===== src/rtl/dyn_concat_seq.sv =====
// rtl/dyn_concat_seq.sv - clocked select-and-concatenate list builder with valid/ready stream out
// Optional packed snapshot outputs (out_vec/out_cnt) enabled by DYN_CONCAT_SEQ_PACKED_OUT_EN.
module dyn_concat_seq #(
  parameter int DW     = 4,
  parameter int NSRC   = 4,
  parameter int MAXLEN = 8,
  parameter int SELW   = (NSRC > 1) ? $clog2(NSRC) : 1,
  parameter int LW     = $clog2(MAXLEN + 1)
) (
  input  logic                   clk,
  input  logic                   rst_n,
  input  logic                   wr_en,
  input  logic [SELW-1:0]        wr_idx,
  input  logic [DW-1:0]          wr_data,
  input  logic                   cmd_valid,
  output logic                   cmd_ready,
  input  logic [LW-1:0]          cmd_len,
  input  logic [MAXLEN*SELW-1:0] cmd_sel,
  output logic                   out_valid,
  input  logic                   out_ready,
  output logic [DW-1:0]          out_data,
  output logic                   out_last,
  output logic                   err,
  output logic [MAXLEN*DW-1:0]   out_vec,
  output logic [LW-1:0]          out_cnt
);

  localparam int IW = (MAXLEN > 1) ? $clog2(MAXLEN) : 1;

  typedef enum logic [1:0] {S_IDLE, S_BUILD, S_STREAM} state_e;

  state_e                 state_q;
  logic [DW-1:0]          src_q [NSRC];
  logic [DW-1:0]          buf_q [MAXLEN];
  logic [DW-1:0]          buf_d [MAXLEN];
  logic [LW-1:0]          len_q;
  logic [MAXLEN*SELW-1:0] sel_q;
  logic [IW-1:0]          k_q;
  logic [IW-1:0]          ptr_q;
  logic [IW-1:0]          ptr_nxt;
  logic                   out_valid_q;
  logic                   out_last_q;
  logic [DW-1:0]          out_data_q;
  logic                   err_q;
  logic [SELW-1:0]        cur_sel;
  logic [DW-1:0]          cur_elem;
  logic                   cur_oob;
  logic                   build_last;

  assign cmd_ready = (state_q == S_IDLE);
  assign out_valid = out_valid_q;
  assign out_data  = out_data_q;
  assign out_last  = out_last_q;
  assign err       = err_q;

  // Source lookup for the element being copied; the buffer with that copy applied feeds the
  // BUILD->STREAM transition so a one-element list can present its data on the same edge.
  always_comb begin
    cur_sel  = sel_q[k_q*SELW +: SELW];
    cur_elem = '0;
    cur_oob  = 1'b1;
    for (int i = 0; i < NSRC; i++) begin
      if (cur_sel == SELW'(i)) begin
        cur_elem = src_q[i];
        cur_oob  = 1'b0;
      end
    end
    build_last = ((LW'(k_q) + LW'(1)) == len_q);
    ptr_nxt    = ptr_q + IW'(1);
    for (int i = 0; i < MAXLEN; i++) begin
      buf_d[i] = buf_q[i];
    end
    if (state_q == S_BUILD) begin
      buf_d[k_q] = cur_elem;
    end
  end

  // Source element registers; writes land in any state, out-of-range indices match nothing.
  always_ff @(posedge clk or negedge rst_n) begin
    if (!rst_n) begin
      for (int i = 0; i < NSRC; i++) begin
        src_q[i] <= DW'(i + 1);
      end
    end else if (wr_en) begin
      for (int i = 0; i < NSRC; i++) begin
        if (wr_idx == SELW'(i)) begin
          src_q[i] <= wr_data;
        end
      end
    end
  end

  // Command accept, one-element-per-cycle build, then stream with registered outputs.
  always_ff @(posedge clk or negedge rst_n) begin
    if (!rst_n) begin
      state_q     <= S_IDLE;
      for (int i = 0; i < MAXLEN; i++) begin
        buf_q[i] <= '0;
      end
      len_q       <= '0;
      sel_q       <= '0;
      k_q         <= '0;
      ptr_q       <= '0;
      out_valid_q <= 1'b0;
      out_last_q  <= 1'b0;
      out_data_q  <= '0;
      err_q       <= 1'b0;
    end else begin
      case (state_q)
        S_IDLE: begin
          if (cmd_valid) begin
            if ((cmd_len == '0) || (int'(cmd_len) > MAXLEN)) begin
              err_q <= 1'b1;
            end else begin
              len_q   <= cmd_len;
              sel_q   <= cmd_sel;
              err_q   <= 1'b0;
              k_q     <= '0;
              for (int i = 0; i < MAXLEN; i++) begin
                buf_q[i] <= '0;
              end
              state_q <= S_BUILD;
            end
          end
        end
        S_BUILD: begin
          buf_q <= buf_d;
          k_q   <= k_q + IW'(1);
          if (cur_oob) begin
            err_q <= 1'b1;
          end
          if (build_last) begin
            state_q     <= S_STREAM;
            out_valid_q <= 1'b1;
            out_data_q  <= buf_d[0];
            out_last_q  <= (len_q == LW'(1));
            ptr_q       <= '0;
          end
        end
        S_STREAM: begin
          if (out_ready) begin
            if (out_last_q) begin
              out_valid_q <= 1'b0;
              out_last_q  <= 1'b0;
              state_q     <= S_IDLE;
            end else begin
              ptr_q      <= ptr_nxt;
              out_data_q <= buf_q[ptr_nxt];
              out_last_q <= ((LW'(ptr_nxt) + LW'(1)) == len_q);
            end
          end
        end
        default: state_q <= S_IDLE;
      endcase
    end
  end

`ifdef DYN_CONCAT_SEQ_PACKED_OUT_EN
  logic [MAXLEN*DW-1:0] vec_q;
  logic [LW-1:0]        cnt_q;

  // Snapshot of the completed list, refreshed only when a build finishes.
  always_ff @(posedge clk or negedge rst_n) begin
    if (!rst_n) begin
      vec_q <= '0;
      cnt_q <= '0;
    end else if ((state_q == S_BUILD) && build_last) begin
      for (int i = 0; i < MAXLEN; i++) begin
        vec_q[i*DW +: DW] <= buf_d[i];
      end
      cnt_q <= len_q;
    end
  end

  assign out_vec = vec_q;
  assign out_cnt = cnt_q;
`else
  assign out_vec = '0;
  assign out_cnt = '0;
`endif

endmodule

===== config.mk =====
export PLATFORM = ihp-sg13g2
export DESIGN_NAME = dyn_concat_seq
export DESIGN_NICKNAME = d
export VERILOG_FILES = /design/src/rtl/dyn_concat_seq.sv
export SDC_FILE = /design/constraint.sdc
export NUM_CORES = 1
export LEC_CHECK = 0
export ABC_CLOCK_PERIOD_IN_PS = 4150
export BUFFER_PORTS_ARGS = -buffer_cell sg13g2_buf_2
export CORE_MARGIN = 20
export CORE_UTILIZATION = 55
export CTS_CLUSTER_DIAMETER = 40
export DETAILED_ROUTE_END_ITERATION = 8
export PLACE_DENSITY_LB_ADDON = 0.08
export SETUP_SLACK_MARGIN = 0.05
export SYNTH_ARGS = -nofsm -noshare
export SYNTH_HDL_FRONTEND = slang
export SYNTH_SLANG_ARGS = --single-unit

===== constraint.sdc =====
create_clock -name clk -period 4.15 [get_ports clk]
set_clock_uncertainty 0.15 [all_clocks]
set_input_delay 0.415 -clock clk [delete_from_list [all_inputs] [get_ports clk]]
set_output_delay 0.415 -clock clk [all_outputs]
set_load 0.1 [all_outputs]

# Yosys cells after proc, flatten, opt, wreduce, memory -nomap -nowiden
# Cells that the tools add are included.
# totals
romBits	0
elab_cells	116
output_inout_bits	44
input_bits	31
mem_bits_rw	0
mem_count	0
latch_bits	0
ff_bits	83
# op_classes
bitwise	3
n_mul	0
div	0
add_sub_neg	4
magnitude_cmp	4
n_eq_ne	18
reduce_logical	19
shifts	1
mux	46
# ops
operator	n
32-bit 2-to-1 mux	2
32-bit one-hot mux with 2 select lines	1
4-bit 2-to-1 mux	10
32-bit bitwise mux	1
16-bit by 5-bit variable part select with 2-bit output	1
3-bit 2-to-1 mux	5
2-bit inequality test, second input constant	7
1-bit 2-to-1 mux	13
4-bit binary-select mux with 3-bit select	1
4-bit demux with 3-bit select	1
3-bit one-hot mux with 2 select lines	2
3-bit AND reduction	4
2-bit equality test, second input constant	5
2-bit 2-to-1 mux	5
3-bit by 1-bit adder with 4-bit output, second input constant	2
4-bit equality test	2
4-bit greater-or-equal comparator, second input constant	2
3-bit inverter with 4-bit output	2
4-bit one-hot mux with 2 select lines	1
2-bit AND reduction	4
4-bit AND reduction	2
3-bit by 1-bit adder with 3-bit output, second input constant	2
2-bit by 1-bit equality test with 1-bit output, second input constant	3
2-bit logical NOT	3
11 further kinds	14

# Logic depth before layout (Yosys ltp)
# Gate-level depths: netlist of the first run.
# depth
depth_word	9
depth_mapped	9

# Least setup slack after synthesis of the first run
# OpenSTA, ideal clock, no wires.
# synth_path
path_type	register -> register
startpoint	reg state_q[1]
endpoint	reg sel_q[4]
arrival_ns	1.550
slack_ns	2.332
n_path_buf	3
required_ns	3.882
stages_incl_launch_ff	7
synth_period_minus_slack_ns	1.818
path_cell_list	dfrbpq_1 > buf_2 > nor2_1 > nand3_1 > buf_1 > buf_1 > mux2_1
# synth_via
elab_chain_len	2
# synth_lines
element	line	rtl
start: declaration	32	state_e state_q;
start signal: assignment	96	state_q <= S_IDLE;
start signal: assignment	122	state_q <= S_BUILD;
start signal: assignment	133	state_q <= S_STREAM;
2-bit logical NOT	n/a	
named net cmd_ready	16	output logic cmd_ready,
3-bit AND reduction (no source line)	n/a	
end signal: assignment	116	sel_q <= cmd_sel;
end: declaration	37	logic [MAXLEN*SELW-1:0] sel_q;
# The timed path passes the listed nets, and every way through them passes these cells.
# A chain may end at the register's enable or synchronous reset.

# Worst setup path in the final report of the first run
# layout_path
startpoint	reg k_q[0]
endpoint	reg buf_q[26] (netlist name)
# layout_via
elab_chain_len	8
# layout_lines
element	line	rtl
start: declaration	38	logic [IW-1:0] k_q;
start signal: assignment	128	k_q <= k_q + IW'(1);
16-bit by 5-bit variable part select with 2-bit output	59	cur_sel = sel_q[k_q*SELW +: SELW];
2-bit logical NOT	63	if (cur_sel == SELW'(i)) begin
4-bit 2-to-1 mux (4 in series)	63	
32-bit bitwise mux (*)	74	buf_d[k_q] = cur_elem;
32-bit one-hot mux with 2 select lines (*)	109	case (state_q)
end signal: assignment	127	buf_q <= buf_d;
end: declaration	34	logic [DW-1:0] buf_q [MAXLEN];
# Every way passes the cells marked *; elsewhere a longest branch is shown, timed or not.

==> flow_metrics.py, run 1 <==
metrics = {
    "synth": {
        "synth.avg_cell_area_um2": 17.8,
        "synth_top_area_share_pct": 51.0,
        "synthTopCellsByArea": "dfrbpq_1, mux2_1, nand2_1, mux4_1, o21ai_1",
        "synthCells": 447,
        "synth_comb_area_leader": "multiplexers",
        "yosysWarnings": 1,
        "yosys.cell_types.count": 33,
        "synth_compound_area_share_pct": 9.50,
        "yosysTopAreaCell": "dfrbpq_1",
        "synth-seq-cells": 83,
        "synth_area_um2": 7980,
        "synth.area.mux_share_pct": 15.1,
        "synthSimpleGateAreaFrac_pct": 14.5,
        "synth_xor_xnor_area_share_pct": 0.728,
        "seq_area_frac_synth_pct": 51.0,
    },
    "final_layout": {
        "layout.cells.non_filler": 516,
        "diodes": 0,
        "multi_input_area_um2": 3180,
        "nFillCells": 717,
        "area_delta_synth_final_pct": 8.69,
        "fin_nets": 536,
        "fin_area_um2": 8670,
        "layout_common_cells": "dfrbpq_1, nand2_1, o21ai_1",
        "drive_above_1_share_pct": 12.0,
        "register_area_um2": 4070,
        "utilization_pct": 61.7,
        "final_common_cell": "dfrbpq_1",
    },
    "global_route": {
        "grt_pass1_vias": 3261,
        "grt_use_total_pct": 7.10,
        "grt_max_degree": 17,
        "grt-ovfl-total": 0,
        "antenna_found_initial": 0,
        "grt_pass1_wl_um": 21000,
    },
    "worst_setup_path": {
        "crit_arrival_ns": 1.83,
        "required_ns": 4.20,
        "cp_max_fo": 8,
        "r2r_end": "buf_q[26]$_DFFE_PN0P_",
        "critPathKind": "reg2reg",
        "crit_path_end_kind": "register",
        "rr_startpoint": "k_q[0]$_DFFE_PN0P_",
        "crit_path_start_kind": "register",
        "rrSetupSlack_ns": 2.37,
        "ff2ff_path_depth": 8,
    },
    "placed_design": {
        "io_buffers": 38,
        "gp_congestion": 0.532,
        "placed_cells": 486,
        "post-dp-hpwl_um": 10100,
        "dpl_cell_area_um2": 8210,
    },
    "clock_network": {
        "cts_resized": 0,
        "clockBufferDepth": 2,
        "clock_latency_ns": 0.34,
        "clk_pin_slew_ns": 0.04,
        "numClockSinks": 83,
        "numCtsBuffers": 17,
        "clock-root-buffer": "buf_4",
        "cts_tree": "done",
        "cts.htree.levels": 4,
        "postCtsHoldBufs": 0,
        "post-cts-setup-buffers": 0,
    },
    "power_and_ir_drop": {
        "power_switching_mw": 1.01,
        "p_sw_share_pct": 30.9,
        "p_comb_share_pct": 35.3,
        "internal_power_mw": 2.27,
        "pwr-share-seq_pct": 48.9,
        "p_clk_share_pct": 15.8,
        "powerDensity_nw_per_um2": 378,
        "ir_worst_vdd_v": 0.0174,
        "leakagePower_nw": 386,
    },
    "route": {
        "ant_nets": 0,
        "num_vias": 3100,
        "drtIter0Drc": 224,
        "wl_per_cell_um": 25.3,
        "vias_per_cell": 6.01,
        "route.detailed.drc": 0,
        "first_pass_iters": 4,
        "wl_um": 13000,
    },
    "run": {
        "cap_violations": 0,
    },
    "hold_path": {
        "hold_path_depth": 2,
        "hp-class": "in2reg",
        "hold_path_end": "src_q[12]$_DFFE_PN1P_",
        "min_from": "wr_data[0]",
    },
    "sta": {
        "setup_violations": 0,
        "rsz0062_at_grt": "false",
        "drv_slew": 0,
        "tightest_slew_ns": 0.513,
        "hold_violations": 0,
        "finalSetupTns_ns": 0,
        "fin_crit_sh_pct": 42.9,
        "slew_headroom_pct": 79.5,
        "holdWs_ns": 0.0917,
        "final.min_clock_period_ns": 1.78,
        "drv_fanout": 1,
        "max_freq_mhz": 562,
    },
    "floorplan": {
        "dieArea_um2": 25700,
        "initial_utilization_pct": 56.7,
        "rows": 31,
        "die_y_um": 160,
        "tap_cells": 0,
        "die_w_um": 160,
        "ioPinCount": 75,
        "coreArea_um2": 14100,
    },
    "status": {
        "status": "finished, violations left",
        "violations": "fanout limit",
    },
}
-- final cells by class --
cell class	instances	share of cell area [%]
inverters	21	1.32
tie cells	36	3.01
clock inverters	13	0.816
flip-flops and latches	83	46.9
multi-input cells	274	36.6
repair buffers	72	6.82
clock buffers	17	4.52
-- worst max-delay path: stages (launching register included) --
cell and delay (ns):
dfrbpq_1 0.29, buf_1 0.17, nor2b_1 0.05, mux4_1 0.20
a21oi_2 0.18, mux4_1 0.29, buf_1 0.17, nand2_1 0.07
o21ai_1 0.05
-- power groups by stage --
stage	Clock [mW]	Sequential, mW	Combinational (mW)
3_5_place_dp	0	1.62	1.16
2_1_floorplan	0	1.66	0.979
5_1_grt	0.556	1.63	1.26
6_report	0.518	1.60	1.16
3_3_place_gp	0	1.62	1.15
4_1_cts	0.527	1.61	1.16
-- cells in the mapped netlist --
cell / number
a21o_1: 4
a21oi_1: 6
a21oi_2: 2
a221oi_1: 8
a22oi_1: 5
and2_1: 7
buf_1: 54
buf_16: 1
buf_2: 7
buf_4: 3
buf_8: 3
dfrbpq_1: 83
inv_1: 21
mux2_1: 39
mux4_1: 13
nand2_1: 78
nand2_2: 1
nand2b_1: 8
nand3_1: 5
nand3b_1: 1
nand4_1: 1
nor2_1: 19
nor2_2: 1
nor2b_1: 7
nor2b_2: 1
nor3_1: 9
nor3_2: 2
o21ai_1: 50
or2_1: 1
or3_1: 2
tielo: 1
xnor2_1: 3
xor2_1: 1
-- flip-flops by register name, summed over array words and instances, names as in the netlist --
name       count
out_valid      1
sel_q         16
out_data       4
k_q            3
out_last       1
err            1
len_q          4
src_q         16
buf_q         32
ptr_q          3
state_q        2
-- stage by stage --
step	power, mW	setup WS, ns
floorplan	2.63	2.33
global placement	2.76	2.15
detailed placement	2.77	2.09
CTS	3.29	2.37
global route	3.45	2.23
finish	3.28	2.37
-- worst max path at each step --
stage / startpoint / end / slack (ns) / cells past startpoint
floorplan: state_q[1]$_DFFE_PN0P_ / sel_q[4]$_DFFE_PN0P_ / 2.33 / 6
global placement: cmd_len[2] / sel_q[3]$_DFFE_PN0P_ / 2.15 / 8
detailed placement: cmd_len[2] / sel_q[3]$_DFFE_PN0P_ / 2.09 / 8
CTS: k_q[0]$_DFFE_PN0P_ / buf_q[5]$_DFFE_PN0P_ / 2.37 / 8
global route: k_q[0]$_DFFE_PN0P_ / buf_q[14]$_DFFE_PN0P_ / 2.23 / 8
finish: k_q[0]$_DFFE_PN0P_ / buf_q[26]$_DFFE_PN0P_ / 2.37 / 8
-- cells by family (layout without fill, tap and decap cells) --
kind of cell | Yosys count | after routing
AOI/OAI and AO/OA | 75 | 75
xor gates and xnor gates | 4 | 4
buffers and inverters | 89 | 123
DFF | 83 | 83
muxes | 52 | 52
other | 1 | 36
and+or+nand+nor | 143 | 143
-- metal layers --
metal	wire length (um)	vias up	global-route usage [%]	part of all wire, %
Metal4	250	0	0	1.9
Metal1	-	1641	-	-
Metal5	0	-	0	0
Metal3	5620	61	10.9	43
Metal2	7170	1398	18.4	55
(Power assumes the default switching activity.)
==> run 2: changes to the inputs <==
Settings changed: ABC_CLOCK_PERIOD_IN_PS 4150 to 1400, CORE_UTILIZATION 55 to 51.
Clock period 4.15 ns to 1.4 ns, I/O delays scaled along.
==> run 2 against run 1 <==
Net effect: the run ends with fanout limit, setup timing unresolved; sequential cell count did not move; cell count up 18%; critical path depth shrank 1; routed wire length increased by 12%; highest routed layer unchanged.
==> flow_metrics.py, run 2 (synthesis gave the netlist of run 1 again) <==
metrics = {
    "status": {
        "status": "finished, violations left",
        "violations": "fanout limit, setup timing",
    },
    "sta": {
        "tightest_slew_ns": 0.458,
        "max_freq_mhz": 677,
        "drv_slew": 0,
        "fin_crit_sh_pct": 106,
        "layout_setup_ws_ns": -0.0776,
        "drv_fanout": 1,
        "slew_headroom_pct": 81.7,
        "hold_violations": 0,
        "final.min_clock_period_ns": 1.48,
        "setup_violations": 40,
        "finalSetupTns_ns": -2.30,
        "rsz0062_at_grt": "true",
    },
    "floorplan": {
        "coreArea_um2": 15100,
        "die_w_um": 165,
        "die_y_um": 165,
        "rows": 32,
        "ioPinCount": 75,
        "dieArea_um2": 27200,
        "initial_utilization_pct": 52.8,
        "tap_cells": 0,
    },
    "clock_network": {
        "clock_latency_ns": 0.33,
        "clockBufferDepth": 2,
        "cts.htree.levels": 4,
        "numCtsBuffers": 17,
        "cts_tree": "done",
        "numClockSinks": 83,
        "clock-root-buffer": "buf_4",
        "clk_pin_slew_ns": 0.03,
    },
    "worst_setup_path": {
        "cp_common_cell": "mux4_1",
        "required_ns": 1.46,
        "crit_path_start_kind": "register",
        "cp_slowest_stage_delay_ns": 0.29,
        "crit_path_end_kind": "register",
        "critical_path.startpoint": "k_q[0]$_DFFE_PN0P_",
        "worstPathCellList": "mux2_1, mux4_1, a21oi_2, mux4_1, buf_8, nand2_2, o21ai_1",
        "critPathKind": "reg2reg",
        "crit_arrival_ns": 1.53,
        "rr_startpoint": "k_q[0]$_DFFE_PN0P_",
        "cp_max_fo": 8,
        "slowest_stage": "mux4_1",
    },
    "final_layout": {
        "fin_nets": 628,
        "reg.largest.list": "buf_q: 32 flops, sel_q: 16 flops, src_q: 16 flops",
        "largest_reg_flops": 32,
        "final_common_cell": "dfrbpq_1",
        "fin_area_um2": 10100,
        "layout_common_cells": "dfrbpq_1, buf_2, nand2_1",
        "diodes": 0,
        "area_delta_synth_final_pct": 26.2,
        "drive_above_1_share_pct": 21.5,
        "nFillCells": 707,
        "largest-register": "buf_q",
    },
    "route": {
        "num_vias": 3364,
        "vias_per_cell": 5.53,
        "route.detailed.drc": 0,
        "first_pass_iters": 4,
        "drtIter0Drc": 162,
        "wl_per_cell_um": 24.0,
        "ant_nets": 0,
        "wl_um": 14600,
    },
    "hold_path": {
        "hp-class": "in2reg",
        "min_from": "wr_idx[1]",
    },
    "global_route": {
        "grt_pass1_vias": 3610,
        "grt_max_degree": 17,
        "grt_use_total_pct": 7.63,
        "antenna_found_initial": 0,
        "grt-ovfl-total": 0,
        "grt_pass1_wl_um": 23400,
    },
    "placed_design": {
        "dpl_cell_area_um2": 8860,
        "io_buffers": 38,
        "post-dp-hpwl_um": 11000,
        "gp_congestion": 0.499,
    },
    "run": {
        "cap_violations": 0,
    },
    "power_and_ir_drop": {
        "leakagePower_nw": 391,
        "powerDensity_nw_per_um2": 1060,
        "ir_worst_vdd_v": 0.0134,
        "power.total_mw": 10.7,
    },
}
==> run 2: changes by cell type in the layout (fill, tap and decap cells not counted), moves of 7 or more <==
cell           previous run  this run
buf_1                    34        53
buf_4                     1         8
dlygate4sd3_1             0        35
nand2_2                   1        25
buf_2                    38        56
nand2_1                  78        54
buf_8                    16        29
==> run 2: area by class of cell <==
cell class	count	area, um2	area share (%)
clock buffer	17	392	3.89
clock inverter	13	70.8	0.703
inverter	21	114	1.14
multi-input combinational	274	3290	32.7
sequential	83	4070	40.4
tie	36	261	2.59
timing repair buffer	164	1870	18.6
==> run 2: stage by stage <==
step / setup WS (ns) / cells / util, % / hold WS [ns]
after floorplan: -0.0678 / 482 / - / 0.0621
after global placement: -0.0433 / 535 / 58.7 / 0.127
after detailed placement: -0.0727 / 535 / 58.7 / 0.133
after CTS: -0.0863 / 601 / 66.1 / 0.000180
after global routing: -0.149 / 608 / 66.7 / 0.00670
final: -0.0776 / 608 / 66.7 / 0.0209
==> run 2: timing repair <==
action,CTS,global route
endpoints found under the setup margin,43,61
pin swaps,9,7
hold endpoints to repair,42,0
hold buffers,35,0
gates resized for setup,13,8
setup buffers,1,7
==> run 2: critical path: cells and delay by family, from the launching register on <==
family,cells,cell delay (ns)
AOI/OAI and AO/OA,2,0.19
buffers and inverters,1,0.10
DFF,1,0.21
muxes,3,0.66
and+or+nand+nor,1,0.04
==> run 2: worst paths after layout <==
path | to | slack, ns | cells after the start
worst max-delay path | buf_q[25]$_DFFE_PN0P_ | -0.08 | 7
worst min-delay path | src_q[4]$_DFFE_PN1P_ | 0.02 | 5
worst max register to register | buf_q[25]$_DFFE_PN0P_ | -0.08 | 7
worst min register to register | buf_q[15]$_DFFE_PN0P_ | 0.14 | 2
max in group asynchronous | buf_q[4]$_DFFE_PN0P_ | 0.42 | 4
min in group asynchronous | src_q[3]$_DFFE_PN0P_ | 0.25 | 2
==> run 2: power by group <==
part | switching (mW) | internal, mW | total [mW]
registers | 0.365 | 4.38 | 4.74
logic | 2.28 | 2.16 | 4.45
clock network | 0.636 | 0.889 | 1.53
total | 3.29 | 7.43 | 10.7
==> run 2: per-layer routing <==
layer   wire [um]  GRT usage, %
Metal2       8170          19.6
Metal3       6050          11.8
Metal4        378             0
Metal5          0             0
